==> src/rtl/cache_pipe_stage_if.sv <==
`default_nettype none
// ============================================================================
// Module   : cache_pipe_stage_if
// Brief    : Handshake and field bundle between the tag-compare stage, the
//            cache_pipe_stage register and the data/tag-array update stage.
// Revision : 1.0 - initial release
// ============================================================================
interface cache_pipe_stage_if #(
    parameter int INDEX_WIDTH  = 6,
    parameter int OFFSET_WIDTH = 4,
    parameter int WORD_WIDTH   = 32,
    parameter int WAY_NUM      = 4
);
    localparam int c_BE_WIDTH = WORD_WIDTH / 8;

    logic                    flush;
    logic                    in_valid;
    logic                    in_ready;
    logic                    in_wr;
    logic [INDEX_WIDTH-1:0]  in_index;
    logic [OFFSET_WIDTH-1:0] in_offset;
    logic [WORD_WIDTH-1:0]   in_store_data;
    logic [c_BE_WIDTH-1:0]   in_byte_en;
    logic [WAY_NUM-1:0]      in_hit_en;
    logic [WAY_NUM-1:0]      in_replace_en;
    logic                    out_valid;
    logic                    out_ready;
    logic                    out_wr;
    logic [INDEX_WIDTH-1:0]  out_index;
    logic [OFFSET_WIDTH-1:0] out_offset;
    logic [WORD_WIDTH-1:0]   out_store_data;
    logic [c_BE_WIDTH-1:0]   out_byte_en;
    logic [WAY_NUM-1:0]      out_hit_en;
    logic [WAY_NUM-1:0]      out_replace_en;
    logic                    raw_hazard;
    logic                    err_onehot;

    // Environment side: drives requests and downstream ready.
    modport master (
        output flush, in_valid, in_wr, in_index, in_offset, in_store_data,
               in_byte_en, in_hit_en, in_replace_en, out_ready,
        input  in_ready, out_valid, out_wr, out_index, out_offset,
               out_store_data, out_byte_en, out_hit_en, out_replace_en,
               raw_hazard, err_onehot
    );

    // Pipeline-stage side.
    modport slave (
        input  flush, in_valid, in_wr, in_index, in_offset, in_store_data,
               in_byte_en, in_hit_en, in_replace_en, out_ready,
        output in_ready, out_valid, out_wr, out_index, out_offset,
               out_store_data, out_byte_en, out_hit_en, out_replace_en,
               raw_hazard, err_onehot
    );
endinterface
`default_nettype wire

==> src/rtl/cache_pipe_stage.sv <==
`default_nettype none
// ============================================================================
// Module   : cache_pipe_stage
// Brief    : Elastic head/skid pipeline register between cache tag compare
//            and array update, with flush, load-after-store hazard flag and
//            sticky replace-vector error flag.
// Revision : 1.0 - initial release
// ============================================================================
module cache_pipe_stage #(
    parameter int INDEX_WIDTH  = 6,
    parameter int OFFSET_WIDTH = 4,
    parameter int WORD_WIDTH   = 32,
    parameter int WAY_NUM      = 4
) (
    input  wire                  clk,
    input  wire                  rst,
    cache_pipe_stage_if.slave    bus
);
    localparam int c_BE_WIDTH = WORD_WIDTH / 8;
    localparam int c_ENTRY_W  = 1 + INDEX_WIDTH + OFFSET_WIDTH + WORD_WIDTH
                              + c_BE_WIDTH + 2 * WAY_NUM;
    // Position of the index/offset fields just below the wr bit.
    localparam int c_IDX_MSB  = c_ENTRY_W - 2;
    localparam int c_OFF_MSB  = c_ENTRY_W - 2 - INDEX_WIDTH;
    localparam logic [WAY_NUM-1:0] c_WAY_ONE = {{(WAY_NUM-1){1'b0}}, 1'b1};

    logic                 r_h_valid;
    logic                 r_s_valid;
    logic [c_ENTRY_W-1:0] r_h_entry;
    logic [c_ENTRY_W-1:0] r_s_entry;
    logic                 r_err;

    logic                 w_accept;
    logic                 w_pop;
    logic                 w_bad_vec;
    logic                 w_h_match;
    logic                 w_s_match;
    logic [c_ENTRY_W-1:0] w_in_entry;

    assign w_in_entry = {bus.in_wr, bus.in_index, bus.in_offset, bus.in_store_data,
                         bus.in_byte_en, bus.in_hit_en, bus.in_replace_en};

    assign w_accept = bus.in_valid && !r_s_valid;
    assign w_pop    = r_h_valid && bus.out_ready;

    // More than one replace bit, or a replace request on a hit.
    assign w_bad_vec = ((bus.in_replace_en & (bus.in_replace_en - c_WAY_ONE)) != '0)
                     || ((|bus.in_hit_en) && (|bus.in_replace_en));

    always_ff @(posedge clk or posedge rst) begin
        if (rst) begin
            r_h_valid <= 1'b0;
            r_s_valid <= 1'b0;
            r_h_entry <= '0;
            r_s_entry <= '0;
            r_err     <= 1'b0;
        end else if (bus.flush) begin
            r_h_valid <= 1'b0;
            r_s_valid <= 1'b0;
        end else begin
            if (w_accept && w_bad_vec) begin
                r_err <= 1'b1;
            end
            if (!r_h_valid || w_pop) begin
                // in_ready is low whenever S holds data, so no accept collides here.
                if (r_s_valid) begin
                    r_h_entry <= r_s_entry;
                    r_h_valid <= 1'b1;
                    r_s_valid <= 1'b0;
                end else if (w_accept) begin
                    r_h_entry <= w_in_entry;
                    r_h_valid <= 1'b1;
                end else begin
                    r_h_valid <= 1'b0;
                end
            end else if (w_accept) begin
                r_s_entry <= w_in_entry;
                r_s_valid <= 1'b1;
            end
        end
    end

    assign w_h_match = r_h_valid && r_h_entry[c_ENTRY_W-1]
                    && (r_h_entry[c_IDX_MSB -: INDEX_WIDTH]  == bus.in_index)
                    && (r_h_entry[c_OFF_MSB -: OFFSET_WIDTH] == bus.in_offset);
    assign w_s_match = r_s_valid && r_s_entry[c_ENTRY_W-1]
                    && (r_s_entry[c_IDX_MSB -: INDEX_WIDTH]  == bus.in_index)
                    && (r_s_entry[c_OFF_MSB -: OFFSET_WIDTH] == bus.in_offset);

    assign bus.raw_hazard = bus.in_valid && !bus.in_wr && (w_h_match || w_s_match);
    assign bus.in_ready   = !r_s_valid;
    assign bus.out_valid  = r_h_valid;
    assign bus.err_onehot = r_err;
    assign {bus.out_wr, bus.out_index, bus.out_offset, bus.out_store_data,
            bus.out_byte_en, bus.out_hit_en, bus.out_replace_en} = r_h_entry;

endmodule
`default_nettype wire

==> src/flat_wrapper.sv <==
// flat-port wrapper written by rule: the top's interface ports become plain ports
module cache_pipe_stage_flat 
#(
    parameter int INDEX_WIDTH  = 6,
    parameter int OFFSET_WIDTH = 4,
    parameter int WORD_WIDTH   = 32,
    parameter int WAY_NUM      = 4
)
  (clk, rst, bus_flush, bus_in_valid, bus_in_wr, bus_in_index, bus_in_offset, bus_in_store_data, bus_in_byte_en, bus_in_hit_en, bus_in_replace_en, bus_out_ready, bus_in_ready, bus_out_valid, bus_out_wr, bus_out_index, bus_out_offset, bus_out_store_data, bus_out_byte_en, bus_out_hit_en, bus_out_replace_en, bus_raw_hazard, bus_err_onehot);
  cache_pipe_stage_if #(.INDEX_WIDTH(INDEX_WIDTH), .OFFSET_WIDTH(OFFSET_WIDTH), .WORD_WIDTH(WORD_WIDTH), .WAY_NUM(WAY_NUM)) bus_i ();
  input  wire clk;
  input  wire rst;
  input wire logic [$bits(bus_i.flush)-1:0] bus_flush;
  input wire logic [$bits(bus_i.in_valid)-1:0] bus_in_valid;
  input wire logic [$bits(bus_i.in_wr)-1:0] bus_in_wr;
  input wire logic [$bits(bus_i.in_index)-1:0] bus_in_index;
  input wire logic [$bits(bus_i.in_offset)-1:0] bus_in_offset;
  input wire logic [$bits(bus_i.in_store_data)-1:0] bus_in_store_data;
  input wire logic [$bits(bus_i.in_byte_en)-1:0] bus_in_byte_en;
  input wire logic [$bits(bus_i.in_hit_en)-1:0] bus_in_hit_en;
  input wire logic [$bits(bus_i.in_replace_en)-1:0] bus_in_replace_en;
  input wire logic [$bits(bus_i.out_ready)-1:0] bus_out_ready;
  output wire logic [$bits(bus_i.in_ready)-1:0] bus_in_ready;
  output wire logic [$bits(bus_i.out_valid)-1:0] bus_out_valid;
  output wire logic [$bits(bus_i.out_wr)-1:0] bus_out_wr;
  output wire logic [$bits(bus_i.out_index)-1:0] bus_out_index;
  output wire logic [$bits(bus_i.out_offset)-1:0] bus_out_offset;
  output wire logic [$bits(bus_i.out_store_data)-1:0] bus_out_store_data;
  output wire logic [$bits(bus_i.out_byte_en)-1:0] bus_out_byte_en;
  output wire logic [$bits(bus_i.out_hit_en)-1:0] bus_out_hit_en;
  output wire logic [$bits(bus_i.out_replace_en)-1:0] bus_out_replace_en;
  output wire logic [$bits(bus_i.raw_hazard)-1:0] bus_raw_hazard;
  output wire logic [$bits(bus_i.err_onehot)-1:0] bus_err_onehot;
  assign bus_i.flush = bus_flush;
  assign bus_i.in_valid = bus_in_valid;
  assign bus_i.in_wr = bus_in_wr;
  assign bus_i.in_index = bus_in_index;
  assign bus_i.in_offset = bus_in_offset;
  assign bus_i.in_store_data = bus_in_store_data;
  assign bus_i.in_byte_en = bus_in_byte_en;
  assign bus_i.in_hit_en = bus_in_hit_en;
  assign bus_i.in_replace_en = bus_in_replace_en;
  assign bus_i.out_ready = bus_out_ready;
  assign bus_in_ready = bus_i.in_ready;
  assign bus_out_valid = bus_i.out_valid;
  assign bus_out_wr = bus_i.out_wr;
  assign bus_out_index = bus_i.out_index;
  assign bus_out_offset = bus_i.out_offset;
  assign bus_out_store_data = bus_i.out_store_data;
  assign bus_out_byte_en = bus_i.out_byte_en;
  assign bus_out_hit_en = bus_i.out_hit_en;
  assign bus_out_replace_en = bus_i.out_replace_en;
  assign bus_raw_hazard = bus_i.raw_hazard;
  assign bus_err_onehot = bus_i.err_onehot;
  cache_pipe_stage #(.INDEX_WIDTH(INDEX_WIDTH), .OFFSET_WIDTH(OFFSET_WIDTH), .WORD_WIDTH(WORD_WIDTH), .WAY_NUM(WAY_NUM)) u_core (.clk(clk), .rst(rst), .bus(bus_i));
endmodule
==> config.mk <==
export PLATFORM = ihp-sg13g2
export DESIGN_NAME = cache_pipe_stage_flat
export DESIGN_NICKNAME = d
export VERILOG_FILES = /design/src/rtl/cache_pipe_stage_if.sv /design/src/rtl/cache_pipe_stage.sv /design/src/flat_wrapper.sv
export SDC_FILE = /design/constraint.sdc
export NUM_CORES = 1
export LEC_CHECK = 0
export BUFFER_PORTS_ARGS = -buffer_cell sg13g2_buf_2
export CORE_MARGIN = 20
export CORE_UTILIZATION = 59
export CTS_CLUSTER_SIZE = 7
export DETAILED_ROUTE_END_ITERATION = 6
export PLACE_DENSITY_LB_ADDON = 0.08
export SYNTH_ARGS = -nofsm -noshare
export SYNTH_HDL_FRONTEND = slang
export SYNTH_SLANG_ARGS = --single-unit
==> constraint.sdc <==
create_clock -name clk -period 3.8 [get_ports clk]
set_input_delay 0.57 -clock clk [delete_from_list [all_inputs] [get_ports clk]]
set_output_delay 0.57 -clock clk [all_outputs]
set_load 0.03 [all_outputs]
Yosys cells after proc, flatten, opt, wreduce, memory -nomap -nowiden
Index checks and enable logic that the tools add are counted.
{"block": "totals", "wordCells": 49, "reg_bits": 113}
{"block": "op_classes", "add_sub_neg": 1, "n_bitwise": 3, "reduce_logical": 27, "muxes": 9, "n_eq_ne": 4}
{"cell": "55-bit two-way mux", "n": 2}
{"cell": "6-bit == test", "n": 2}
{"cell": "1-bit logical AND", "n": 12}
{"cell": "4-bit == test", "n": 2}
{"cell": "4-bit OR reduction", "n": 2}
{"cell": "1-bit two-way mux", "n": 7}
{"cell": "3-bit AND reduction", "n": 2}
{"cell": "4-bit bitwise AND", "n": 1}
{"cell": "2-bit nonzero test", "n": 2}
{"cell": "4-bit nonzero test", "n": 1}
{"cell": "4-bit by 1-bit subtractor with 4-bit output (second input constant)", "n": 1}
{"cell": "1-bit logical NOT", "n": 3}
{"cell": "1-bit logical OR", "n": 3}
{"cell": "3-bit nonzero test", "n": 1}
{"cell": "1-bit inverter", "n": 2}
{"cell": "2-bit AND reduction", "n": 1}

Longest topological paths before layout
Gate-level depths: netlist of run 1.
{"block": "logic_depth", "ltp_word": 6, "depth_mapped": 7, "depth_no_buf": 4}

Least setup slack after synthesis of run 1
OpenSTA, ideal clock, no wires.
{"block": "synth_path", "path_type": "input-to-output", "start": "input bus_in_valid", "end": "output bus_raw_hazard", "t_required_ns": 3.230, "path_buffers": 0, "t_arrival_ns": 1.103, "slack_ns": 2.127, "stages": 4, "cell_sequence": "nor2b_1 -> nand4_1 -> nor4_1 -> or2_1"}
{"block": "synth_via", "elab_chain_len": 2}
{"element": "start, declared", "line": "flat_wrapper.sv:14", "text": "input wire logic [$bits(bus_i.in_valid)-1:0] bus_in_valid;"}
{"element": "1-bit logical AND (2 in series)", "line": "cache_pipe_stage.sv:90", "text": "assign bus.raw_hazard = bus.in_valid && !bus.in_wr && (w_h_match || w_s_match);"}
{"element": "end, declared", "line": "flat_wrapper.sv:32", "text": "output wire logic [$bits(bus_i.raw_hazard)-1:0] bus_raw_hazard;"}
Every way passes these cells.

Worst setup path after layout of run 1
{"block": "layout_path", "start": "register u_core.r_s_valid", "end": "output bus_raw_hazard"}
{"block": "layout_via", "elab_chain_len": 5}
{"element": "start, declared", "line": "cache_pipe_stage.sv:28", "text": "logic r_s_valid;"}
{"element": "start signal, assigned", "line": "cache_pipe_stage.sv:53", "text": "r_s_valid <= 1'b0;"}
{"element": "start signal, assigned", "line": "cache_pipe_stage.sv:59", "text": "r_s_valid <= 1'b0;"}
{"element": "start signal, assigned", "line": "cache_pipe_stage.sv:69", "text": "r_s_valid <= 1'b0;"}
{"element": "1-bit logical AND", "line": "cache_pipe_stage.sv:86", "text": "assign w_s_match = r_s_valid && r_s_entry[c_ENTRY_W-1]"}
{"element": "1-bit logical AND", "line": "cache_pipe_stage.sv:87", "text": "&& (r_s_entry[c_IDX_MSB -: INDEX_WIDTH] == bus.in_index)"}
{"element": "1-bit logical AND", "line": "cache_pipe_stage.sv:88", "text": "&& (r_s_entry[c_OFF_MSB -: OFFSET_WIDTH] == bus.in_offset);"}
{"element": "1-bit logical OR", "line": "cache_pipe_stage.sv:90"}
{"element": "1-bit logical AND", "line": "cache_pipe_stage.sv:90"}
Every way passes these cells.

==> results of run 1 <==
final timing paths:
check,from,end,slack (ns),cells past startpoint
min in group asynchronous,rst,u_core.r_h_entry[22],0.48,2
worst min register to register,u_core.bus.err_onehot,u_core.bus.err_onehot,0.29,1
worst min-delay path,u_core.bus.err_onehot,u_core.bus.err_onehot,0.29,1
max in group asynchronous,rst,u_core.r_h_entry[2],2.36,6
worst max register to register,u_core.bus.out_valid,u_core.r_h_entry[51],2.25,8
worst max-delay path,u_core.r_s_valid,bus_raw_hazard,1.77,6
through the flow:
stage | hold slack, ns | power (W) | setup WS (ns) | utilization (%) | cell area [µm²]
detailed placement | 0.280 | 0.00242 | 1.91 | 65.9 | 10500
CTS | 0.284 | 0.00342 | 1.74 | 71.8 | 11500
global route | 0.262 | 0.00354 | 1.66 | 71.8 | 11500
global placement | 0.274 | 0.00240 | 1.93 | 65.9 | 10500
finish | 0.287 | 0.00340 | 1.77 | 71.8 | 11500
floorplan | 0.298 | 0.00227 | 1.08 | - | 9730
kinds of logic (layout without fill, tap and decap cells):
logic type,Yosys count,after routing
flip-flops,113,113
AND/OR/NAND/NOR,134,134
multiplexers,55,55
XOR/XNOR,20,20
buffers and inverters,34,243
AO/OA/AOI/OAI,113,113
registers in the layout (all words and copies together) (netlist names):
signal	cells
u_core.bus.err_onehot	1
u_core.bus.out_valid	1
u_core.r_h_entry	55
u_core.r_s_entry	55
u_core.r_s_valid	1
routing by layer:
metal,share of wire (%),up-vias
Metal1,-,2110
Metal2,53,1796
Metal3,45,60
Metal4,1.2,0
Metal5,0,-
worst max-delay path, delay by kind of cell, from the launching register on:
family / cells / cell delay (ns)
flip-flops: 1 / 0.23
AND/OR/NAND/NOR: 4 / 0.53
buffers and inverters: 2 / 0.29
layout make-up:
| class | instances | share of cell area, % |
|---|---|---|
| Multi-Input combinational cell | 322 | 30.4 |
| Clock buffer | 49 | 7.46 |
| Timing Repair Buffer | 176 | 13.0 |
| Clock inverter | 15 | 0.712 |
| Sequential cell | 113 | 48.3 |
| Inverter | 3 | 0.142 |
power groups by stage:
stage	Combinational, W	Clock [W]	Sequential [W]
3_5_place_dp	0.000425	0	0.00199
3_3_place_gp	0.000418	0	0.00198
4_1_cts	0.000429	0.00101	0.00198
6_report	0.000424	0.00100	0.00198
2_1_floorplan	0.000202	0	0.00206
5_1_grt	0.000461	0.00108	0.00200
synthesized netlist by cell type, drive strengths merged:
| library cell | number |
|---|---|
| a21o | 1 |
| a21oi | 112 |
| and2 | 55 |
| buf | 31 |
| dfrbpq | 113 |
| inv | 3 |
| mux2 | 55 |
| nand2 | 2 |
| nand2b | 1 |
| nand3 | 2 |
| nand4 | 4 |
| nor2 | 56 |
| nor2b | 2 |
| nor3 | 3 |
| nor4 | 6 |
| or2 | 1 |
| or3 | 1 |
| or4 | 1 |
| xnor2 | 19 |
| xor2 | 1 |
==> flow_metrics.py, run 1 <==
metrics = {
    "run_status": {
        "status": "finished, violations left",
        "violations": "max-fanout violations",
    },
    "timing": {
        "finalClockSkew_ns": 0.00727,
        "fin_tns_setup_ns": 0,
        "clock.fmax_ghz": 0.492,
        "rsz0062_at_grt": "false",
        "maxSlewViolCount": 0,
        "fin_crit_sh_pct": 53.5,
        "hold_viol": 0,
        "setup_violations": 0,
        "tightest_slew_ns": 0.250,
        "period_minus_slack_ns": 2.03,
        "slew_headroom_pct": 90.0,
        "drv_fanout": 1,
    },
    "yosys": {
        "yosys-top-cells-area": "dfrbpq_1, a21oi_1, mux2_1",
        "syn_inst": 469,
        "synth_seq_cells": 113,
        "synthSimpleGateAreaFrac_pct": 12.0,
        "muxShareOfSynthArea_pct": 10.4,
        "netlist.area_leader.share_pct": 56.9,
        "synth_comb_area_leader": "simple AND/OR/NAND/NOR gates",
        "synth_nets": 529,
        "synth_compound_area_share_pct": 10.6,
        "yosysSeqAreaShare_pct": 56.9,
        "synth.distinct_cells": 29,
        "synth-xor-area-share_pct": 2.99,
        "syn_area_mm2": 0.00973,
        "ys_warn_count": 1,
        "yosys.area.top_type": "dfrbpq_1",
        "avgSynthCellArea_um2": 20.7,
    },
    "cells_and_area": {
        "diodes": 0,
        "final_cell_mix": "buf_2, dfrbpq_1, a21oi_1",
        "area.sequential_mm2": 0.00554,
        "fin_nets": 725,
        "syn2layout_area_growth_pct": 18.0,
        "drive_above_1_share_pct": 26.3,
        "nFillCells": 727,
        "fin_cells": 678,
        "layout_commonest_cell": "buf_2",
        "multiInputGateArea_mm2": 0.00349,
    },
    "clock_network": {
        "cts-resized-gates": 0,
        "cts_max_path_buffers": 3,
        "cts_tree": "done",
        "cts_buffers": 49,
        "cts_setup_buffers": 0,
        "cts.clk_slew.worst_paths_ns": 0.03,
        "htreeDepth": 5,
        "clockRootBuffer": "buf_4",
        "cts_hold_buf": 0,
        "clock_sink_count": 113,
        "clkLatencyLatePin_ns": 0.42,
    },
    "power": {
        "swShare_pct": 20.1,
        "internal_power_w": 0.00272,
        "leakage_nw": 362,
        "power.density_mw_per_mm2": 297,
        "ir_worst_vdd_v": 0.00342,
        "power.switching_w": 0.000685,
        "pwr-share-comb_pct": 12.5,
        "power_frac_seq_pct": 58.1,
        "power_frac_clock_pct": 29.4,
    },
    "drt": {
        "via_count": 3966,
        "wl_metal2_mm": 9.69,
        "ant_nets": 0,
        "drt_iter0_markers": 173,
        "wl_metal4_um": 225,
        "wire_per_inst_um": 26.7,
        "via_per_inst": 5.85,
        "first_pass_iters": 4,
        "post-route-drc-count": 0,
        "totalWireLength_mm": 18.1,
        "routed-wl-metal3_mm": 8.20,
    },
    "critical_path": {
        "worstPathArrival_ns": 1.46,
        "slowest_stage": "dfrbpq_1",
        "crit_fanout": 7,
        "critPathKind": "flip-flop to output port",
        "start_kind": "flip-flop",
        "crit_required_ns": 3.23,
        "slowest_delay_ns": 0.23,
        "worstSetupEndpointType": "output port",
        "cp_cell_sequence": "buf_1 -> and2_1 -> nand4_1 -> nor4_1 -> or2_1 -> buf_2",
    },
    "global_routing": {
        "grt_pass1_wl_mm": 28.3,
        "grt_max_degree": 17,
        "top_usage_layer": "Metal2",
        "grt_pass1_vias": 4262,
        "antenna_found_initial": 0,
        "metal3_usage_pct": 14.1,
        "metal4_usage_pct": 0,
        "grt_overflow": 0,
        "gr-usage-all-layers_pct": 8.70,
        "metal2_usage_pct": 21.5,
    },
    "place": {
        "gp_congestion": 0.525,
        "port_buffers": 118,
        "placedCellCount": 614,
        "dpl.hpwl_mm": 13.8,
    },
    "floorplan": {
        "die_y_um": 168,
        "ios": 119,
        "initial_core_util_pct": 60.8,
        "die_w_um": 168,
        "fp-row-count": 33,
        "core_mm2": 0.0160,
        "tapCellCount": 0,
        "die-area_mm2": 0.0284,
    },
    "flow_run": {
        "maxCapViolCount": 0,
    },
    "worst_hold_path": {
        "hp-class": "flip-flop to flip-flop",
    },
}
Note: power is estimated with default switching activity, not from simulation.
==> run 2: changes to the inputs <==
--- a/config.mk
+++ b/config.mk
@@ -7,7 +7,7 @@
 export LEC_CHECK = 0
 export BUFFER_PORTS_ARGS = -buffer_cell sg13g2_buf_2
 export CORE_MARGIN = 20
-export CORE_UTILIZATION = 59
+export CORE_UTILIZATION = 50
 export CTS_CLUSTER_SIZE = 7
 export DETAILED_ROUTE_END_ITERATION = 6
 export PLACE_DENSITY_LB_ADDON = 0.08
==> constraint.sdc (replaced) <==
create_clock -name clk -period 1.78 [get_ports clk]
set_input_delay 0.267 -clock clk [delete_from_list [all_inputs] [get_ports clk]]
set_output_delay 0.267 -clock clk [all_outputs]
set_load 0.03 [all_outputs]
==> flow_metrics.py, run 2 (same netlist as run 1, synthesis figures left out) <==
metrics = {
    "timing": {
        "tightest_slew_ns": 0.236,
        "worst_slack_ns": 0.233,
        "finalClockSkew_ns": 0.00272,
        "maxSlewViolCount": 0,
        "slew_headroom_pct": 90.6,
        "rsz0062_at_grt": "false",
        "period_minus_slack_ns": 1.55,
        "fin_tns_setup_ns": 0,
        "clock.fmax_ghz": 0.646,
        "hold_viol": 0,
        "fin_crit_sh_pct": 86.9,
        "setup_violations": 0,
        "drv_fanout": 1,
    },
    "drt": {
        "via_per_inst": 5.68,
        "post-route-drc-count": 0,
        "first_pass_iters": 4,
        "wire_per_inst_um": 27.0,
        "ant_nets": 0,
        "via_count": 3946,
        "drt_iter0_markers": 146,
        "totalWireLength_mm": 18.8,
    },
    "floorplan": {
        "die_w_um": 179,
        "die-area_mm2": 0.0322,
        "die_y_um": 179,
        "fp-row-count": 36,
        "ios": 119,
        "initial_core_util_pct": 51.3,
        "core_mm2": 0.0189,
        "tapCellCount": 0,
    },
    "cells_and_area": {
        "drive_above_1_share_pct": 26.3,
        "top_regs": "u_core.r_h_entry: 55 flops, u_core.r_s_entry: 55 flops",
        "syn2layout_area_growth_pct": 26.2,
        "layout_commonest_cell": "buf_2",
        "fin_nets": 742,
        "final_cell_mix": "buf_2, dfrbpq_1, a21oi_1",
        "diodes": 0,
    },
    "global_routing": {
        "antenna_found_initial": 0,
        "grt_max_degree": 17,
        "grt_pass1_vias": 4369,
        "gr-usage-all-layers_pct": 7.97,
        "grt_overflow": 0,
        "grt_pass1_wl_mm": 28.8,
    },
    "critical_path": {
        "crit_fanout": 8,
        "slowest_stage": "dfrbpq_1",
        "critPathKind": "flip-flop to output port",
        "worstSetupStartpoint": "u_core.r_s_valid",
        "worstPathArrival_ns": 1.28,
        "slowest_delay_ns": 0.26,
        "crit_required_ns": 1.51,
        "cp_cell_sequence": "and2_1 -> nand4_1 -> nor4_1 -> or2_1 -> buf_2",
        "start_kind": "flip-flop",
        "timing.rr.start": "u_core.r_s_valid",
        "reg2reg_depth": 6,
        "worstSetupEndpointType": "output port",
    },
    "run_status": {
        "status": "finished, violations left",
        "violations": "max-fanout violations",
    },
    "clock_network": {
        "clock_sink_count": 113,
        "clkLatencyLatePin_ns": 0.36,
        "cts_tree": "done",
        "cts.clk_slew.worst_paths_ns": 0.02,
        "cts_hold_buf": 0,
        "htreeDepth": 5,
        "cts-resized-gates": 0,
        "cts_max_path_buffers": 3,
        "clockRootBuffer": "buf_8",
        "cts_setup_buffers": 0,
        "cts_buffers": 49,
    },
    "power": {
        "power.total_w": 0.00885,
        "ir_worst_vdd_v": 0.0137,
        "power.density_mw_per_mm2": 721,
        "leakage_nw": 510,
    },
    "place": {
        "place_ws_ns": 0.509,
        "port_buffers": 118,
        "gp_congestion": 0.535,
        "dpl.hpwl_mm": 14.4,
    },
    "worst_hold_path": {
        "hp-class": "input port to flip-flop",
        "holdPathStages": 2,
        "worstHoldStart": "bus_flush",
    },
    "flow_run": {
        "maxCapViolCount": 0,
    },
}
==> run 2: area by class of cell <==
class / instances / area (µm²)
Clock buffer: 49 / 1500
Clock inverter: 15 / 81.6
Fill cell: 960 / 6670
Inverter: 3 / 18.1
Multi-Input combinational cell: 322 / 3490
Sequential cell: 113 / 5540
Timing Repair Buffer: 193 / 1640
==> run 2: metrics by stage <==
step	hold WS (ns)	area, µm²	util (%)	cells
CTS	0.0351	12300	64.8	695
global route	0.0323	12300	64.8	695
finish	0.0522	12300	64.8	695
floorplan	0.298	9730	-	469
global placement	0.284	10700	56.4	631
detailed placement	0.287	10700	56.4	631
==> run 2: power breakdown <==
part	switching, W	internal [W]
Sequential	0.000188	0.00404
Clock	0.00103	0.00268
Combinational	0.000487	0.000424
Total	0.00170	0.00715
==> run 2: final timing paths <==
kind	to	slack, ns
worst min register to register	u_core.bus.err_onehot	0.29
worst min-delay path	u_core.bus.out_valid	0.05
max in group asynchronous	u_core.r_h_entry[31]	1.08
worst max-delay path	bus_raw_hazard	0.23
worst max register to register	u_core.r_h_entry[35]	0.57
min in group asynchronous	u_core.r_s_entry[9]	0.28
==> run 2: metal layers <==
metal / track usage (%) / routed length, µm
Metal5: 0 / 0
Metal3: 13.5 / 8810
Metal2: 18.9 / 9810
Metal4: 0 / 137
==> run 2: worst max-delay path, delay by kind of cell (launching register included) <==
family                 cells  cell delay [ns]
buffers and inverters      1             0.11
flip-flops                 1             0.26
AND/OR/NAND/NOR            4             0.55
==> run 3: changes to the inputs <==
--- a/config.mk
+++ b/config.mk
@@ -7,7 +7,7 @@
 export LEC_CHECK = 0
 export BUFFER_PORTS_ARGS = -buffer_cell sg13g2_buf_2
 export CORE_MARGIN = 20
-export CORE_UTILIZATION = 50
+export CORE_UTILIZATION = 59
 export CTS_CLUSTER_SIZE = 7
 export DETAILED_ROUTE_END_ITERATION = 6
 export PLACE_DENSITY_LB_ADDON = 0.08
==> constraint.sdc (replaced) <==
create_clock -name clk -period 2 [get_ports clk]
set_input_delay 0.3 -clock clk [delete_from_list [all_inputs] [get_ports clk]]
set_output_delay 0.3 -clock clk [all_outputs]
set_load 0.03 [all_outputs]
==> flow_metrics.py, run 3 (same netlist as run 1, synthesis figures left out) <==
metrics = {
    "timing": {
        "rsz0062_at_grt": "false",
        "period_minus_slack_ns": 1.84,
        "setup_violations": 0,
        "clock.fmax_ghz": 0.544,
        "maxSlewViolCount": 0,
        "slew_headroom_pct": 80.0,
        "tightest_slew_ns": 0.501,
        "drv_fanout": 1,
        "fin_tns_setup_ns": 0,
        "fin_crit_sh_pct": 92.0,
        "finalClockSkew_ns": 0.0117,
        "hold_viol": 0,
    },
    "clock_network": {
        "cts_setup_buffers": 0,
        "clock_sink_count": 113,
        "cts.clk_slew.worst_paths_ns": 0.04,
        "cts_tree": "done",
        "cts_buffers": 49,
        "clkLatencyLatePin_ns": 0.43,
        "cts_max_path_buffers": 3,
        "clockRootBuffer": "buf_4",
        "htreeDepth": 5,
    },
    "worst_hold_path": {
        "worstHoldStart": "bus_in_store_data[21]",
        "holdPathStages": 2,
        "hp-class": "input port to flip-flop",
        "holdPathEnd": "u_core.r_s_entry[33]",
    },
    "global_routing": {
        "metal3_usage_pct": 13.9,
        "antenna_found_initial": 0,
        "gr-usage-all-layers_pct": 8.80,
        "top_usage_layer": "Metal2",
        "grt_max_degree": 17,
        "grt_pass1_vias": 4387,
        "metal4_usage_pct": 0.0484,
        "metal2_usage_pct": 22.3,
        "grt_pass1_wl_mm": 28.6,
        "grt_overflow": 0,
    },
    "floorplan": {
        "tapCellCount": 0,
        "fp-row-count": 33,
        "core_mm2": 0.0160,
        "die-area_mm2": 0.0284,
        "ios": 119,
        "die_w_um": 168,
        "die_y_um": 168,
        "initial_core_util_pct": 60.8,
    },
    "cells_and_area": {
        "drive_above_1_share_pct": 27.6,
        "nFillCells": 737,
        "fin_nets": 740,
        "final_cell_mix": "buf_2, dfrbpq_1, a21oi_1",
        "syn2layout_area_growth_pct": 19.7,
        "layout_commonest_cell": "buf_2",
        "fin_cells": 693,
        "diodes": 0,
        "top_regs": "u_core.r_h_entry: 55 flops, u_core.r_s_entry: 55 flops",
        "final_cell_area_mm2": 0.0116,
    },
    "drt": {
        "routed-wl-metal3_mm": 8.03,
        "wl_metal4_um": 227,
        "wl_metal2_mm": 9.81,
        "ant_nets": 0,
        "post-route-drc-count": 0,
        "totalWireLength_mm": 18.1,
        "first_pass_iters": 4,
        "via_per_inst": 5.75,
        "via_count": 3988,
        "drt_iter0_markers": 167,
        "wire_per_inst_um": 26.1,
    },
    "critical_path": {
        "crit_required_ns": 1.70,
        "reg2reg_depth": 6,
        "crit_fanout": 8,
        "critPathKind": "flip-flop to output port",
        "timing.rr.start": "u_core.r_s_valid",
        "worstSetupEndpointType": "output port",
        "rrSetupSlack_ns": 0.61,
        "r2r-end": "u_core.r_h_entry[45]",
        "start_kind": "flip-flop",
        "worstPathArrival_ns": 1.54,
    },
    "place": {
        "dpl.hpwl_mm": 13.6,
        "gp_congestion": 0.527,
        "port_buffers": 118,
        "post_dp_cell_area_mm2": 0.0107,
        "placedCellCount": 628,
    },
    "run_status": {
        "status": "finished, violations left",
        "violations": "max-fanout violations",
    },
    "power": {
        "ir_worst_vdd_v": 0.00934,
        "power.density_mw_per_mm2": 557,
        "leakage_nw": 352,
    },
    "flow_run": {
        "maxCapViolCount": 0,
    },
}
[run 3: cell count changes in the layout (fill, tap and decap cells not counted)]
| cell | previous run | this run |
|---|---|---|
| buf_1 | 70 | 59 |
| buf_16 | 16 | 0 |
| dlygate4sd3_1 | 0 | 1 |
| buf_8 | 34 | 18 |
| buf_4 | 1 | 33 |
| buf_2 | 121 | 129 |
[run 3: final cells by class]
| cell class | count | area (µm²) | share of cell area [%] |
|---|---|---|---|
| clock buffers | 49 | 856 | 7.36 |
| flip-flops and latches | 113 | 5540 | 47.5 |
| multi-input cells | 322 | 3490 | 30.0 |
| clock inverters | 15 | 81.6 | 0.701 |
| repair buffers | 191 | 1660 | 14.3 |
| inverters | 3 | 18.1 | 0.156 |
[run 3: repair_timing]
action,4_1_cts,5_1_grt
gates resized for setup,0,0
endpoints found under the hold margin,0,1
hold buffers,0,1
endpoints found under the setup margin,0,0
[run 3: worst max path at each step]
stage | from | to | depth (start not counted) | slack (ns)
finish | u_core.r_s_valid | bus_raw_hazard | 6 | 0.16
global route | u_core.r_s_valid | bus_raw_hazard | 6 | 0.07
CTS | u_core.r_s_valid | bus_raw_hazard | 6 | 0.16
detailed placement | bus_out_ready | u_core.r_h_entry[45] | 7 | 0.56
global placement | bus_out_ready | u_core.r_h_entry[40] | 7 | 0.59
floorplan | rst | u_core.bus.err_onehot | 1 | 0.50
[run 3: metrics by stage]
stage	total power [W]	worst slack (ns)	util (%)	hold WS, ns
2_1_floorplan	0.00429	0.502	-	0.298
3_3_place_gp	0.00457	0.585	66.9	0.279
3_5_place_dp	0.00460	0.563	66.9	0.282
4_1_cts	0.00652	0.156	72.7	0.00500
5_1_grt	0.00674	0.0711	72.8	0.0369
6_report	0.00649	0.160	72.8	0.0771
[run 3: report_power, final]
group / switching (W) / internal (W)
clock: 0.000710 / 0.00121
combinational: 0.000434 / 0.000381
sequential: 0.000165 / 0.00359
total: 0.00131 / 0.00518
[run 3: metal layers]
layer   share of wire, %  vias to the layer above
Metal2                54                     1797
Metal1                 -                     2132
Metal3                44                       59
Metal5                 0                        -
Metal4               1.3                        0
[run 3: critical path: stages, from the launching register on]
cell and delay, ns:
dfrbpq_1 0.28, buf_2 0.17, and2_1 0.11, nand4_1 0.13, nor4_1 0.19, or2_1 0.13, buf_2 0.11
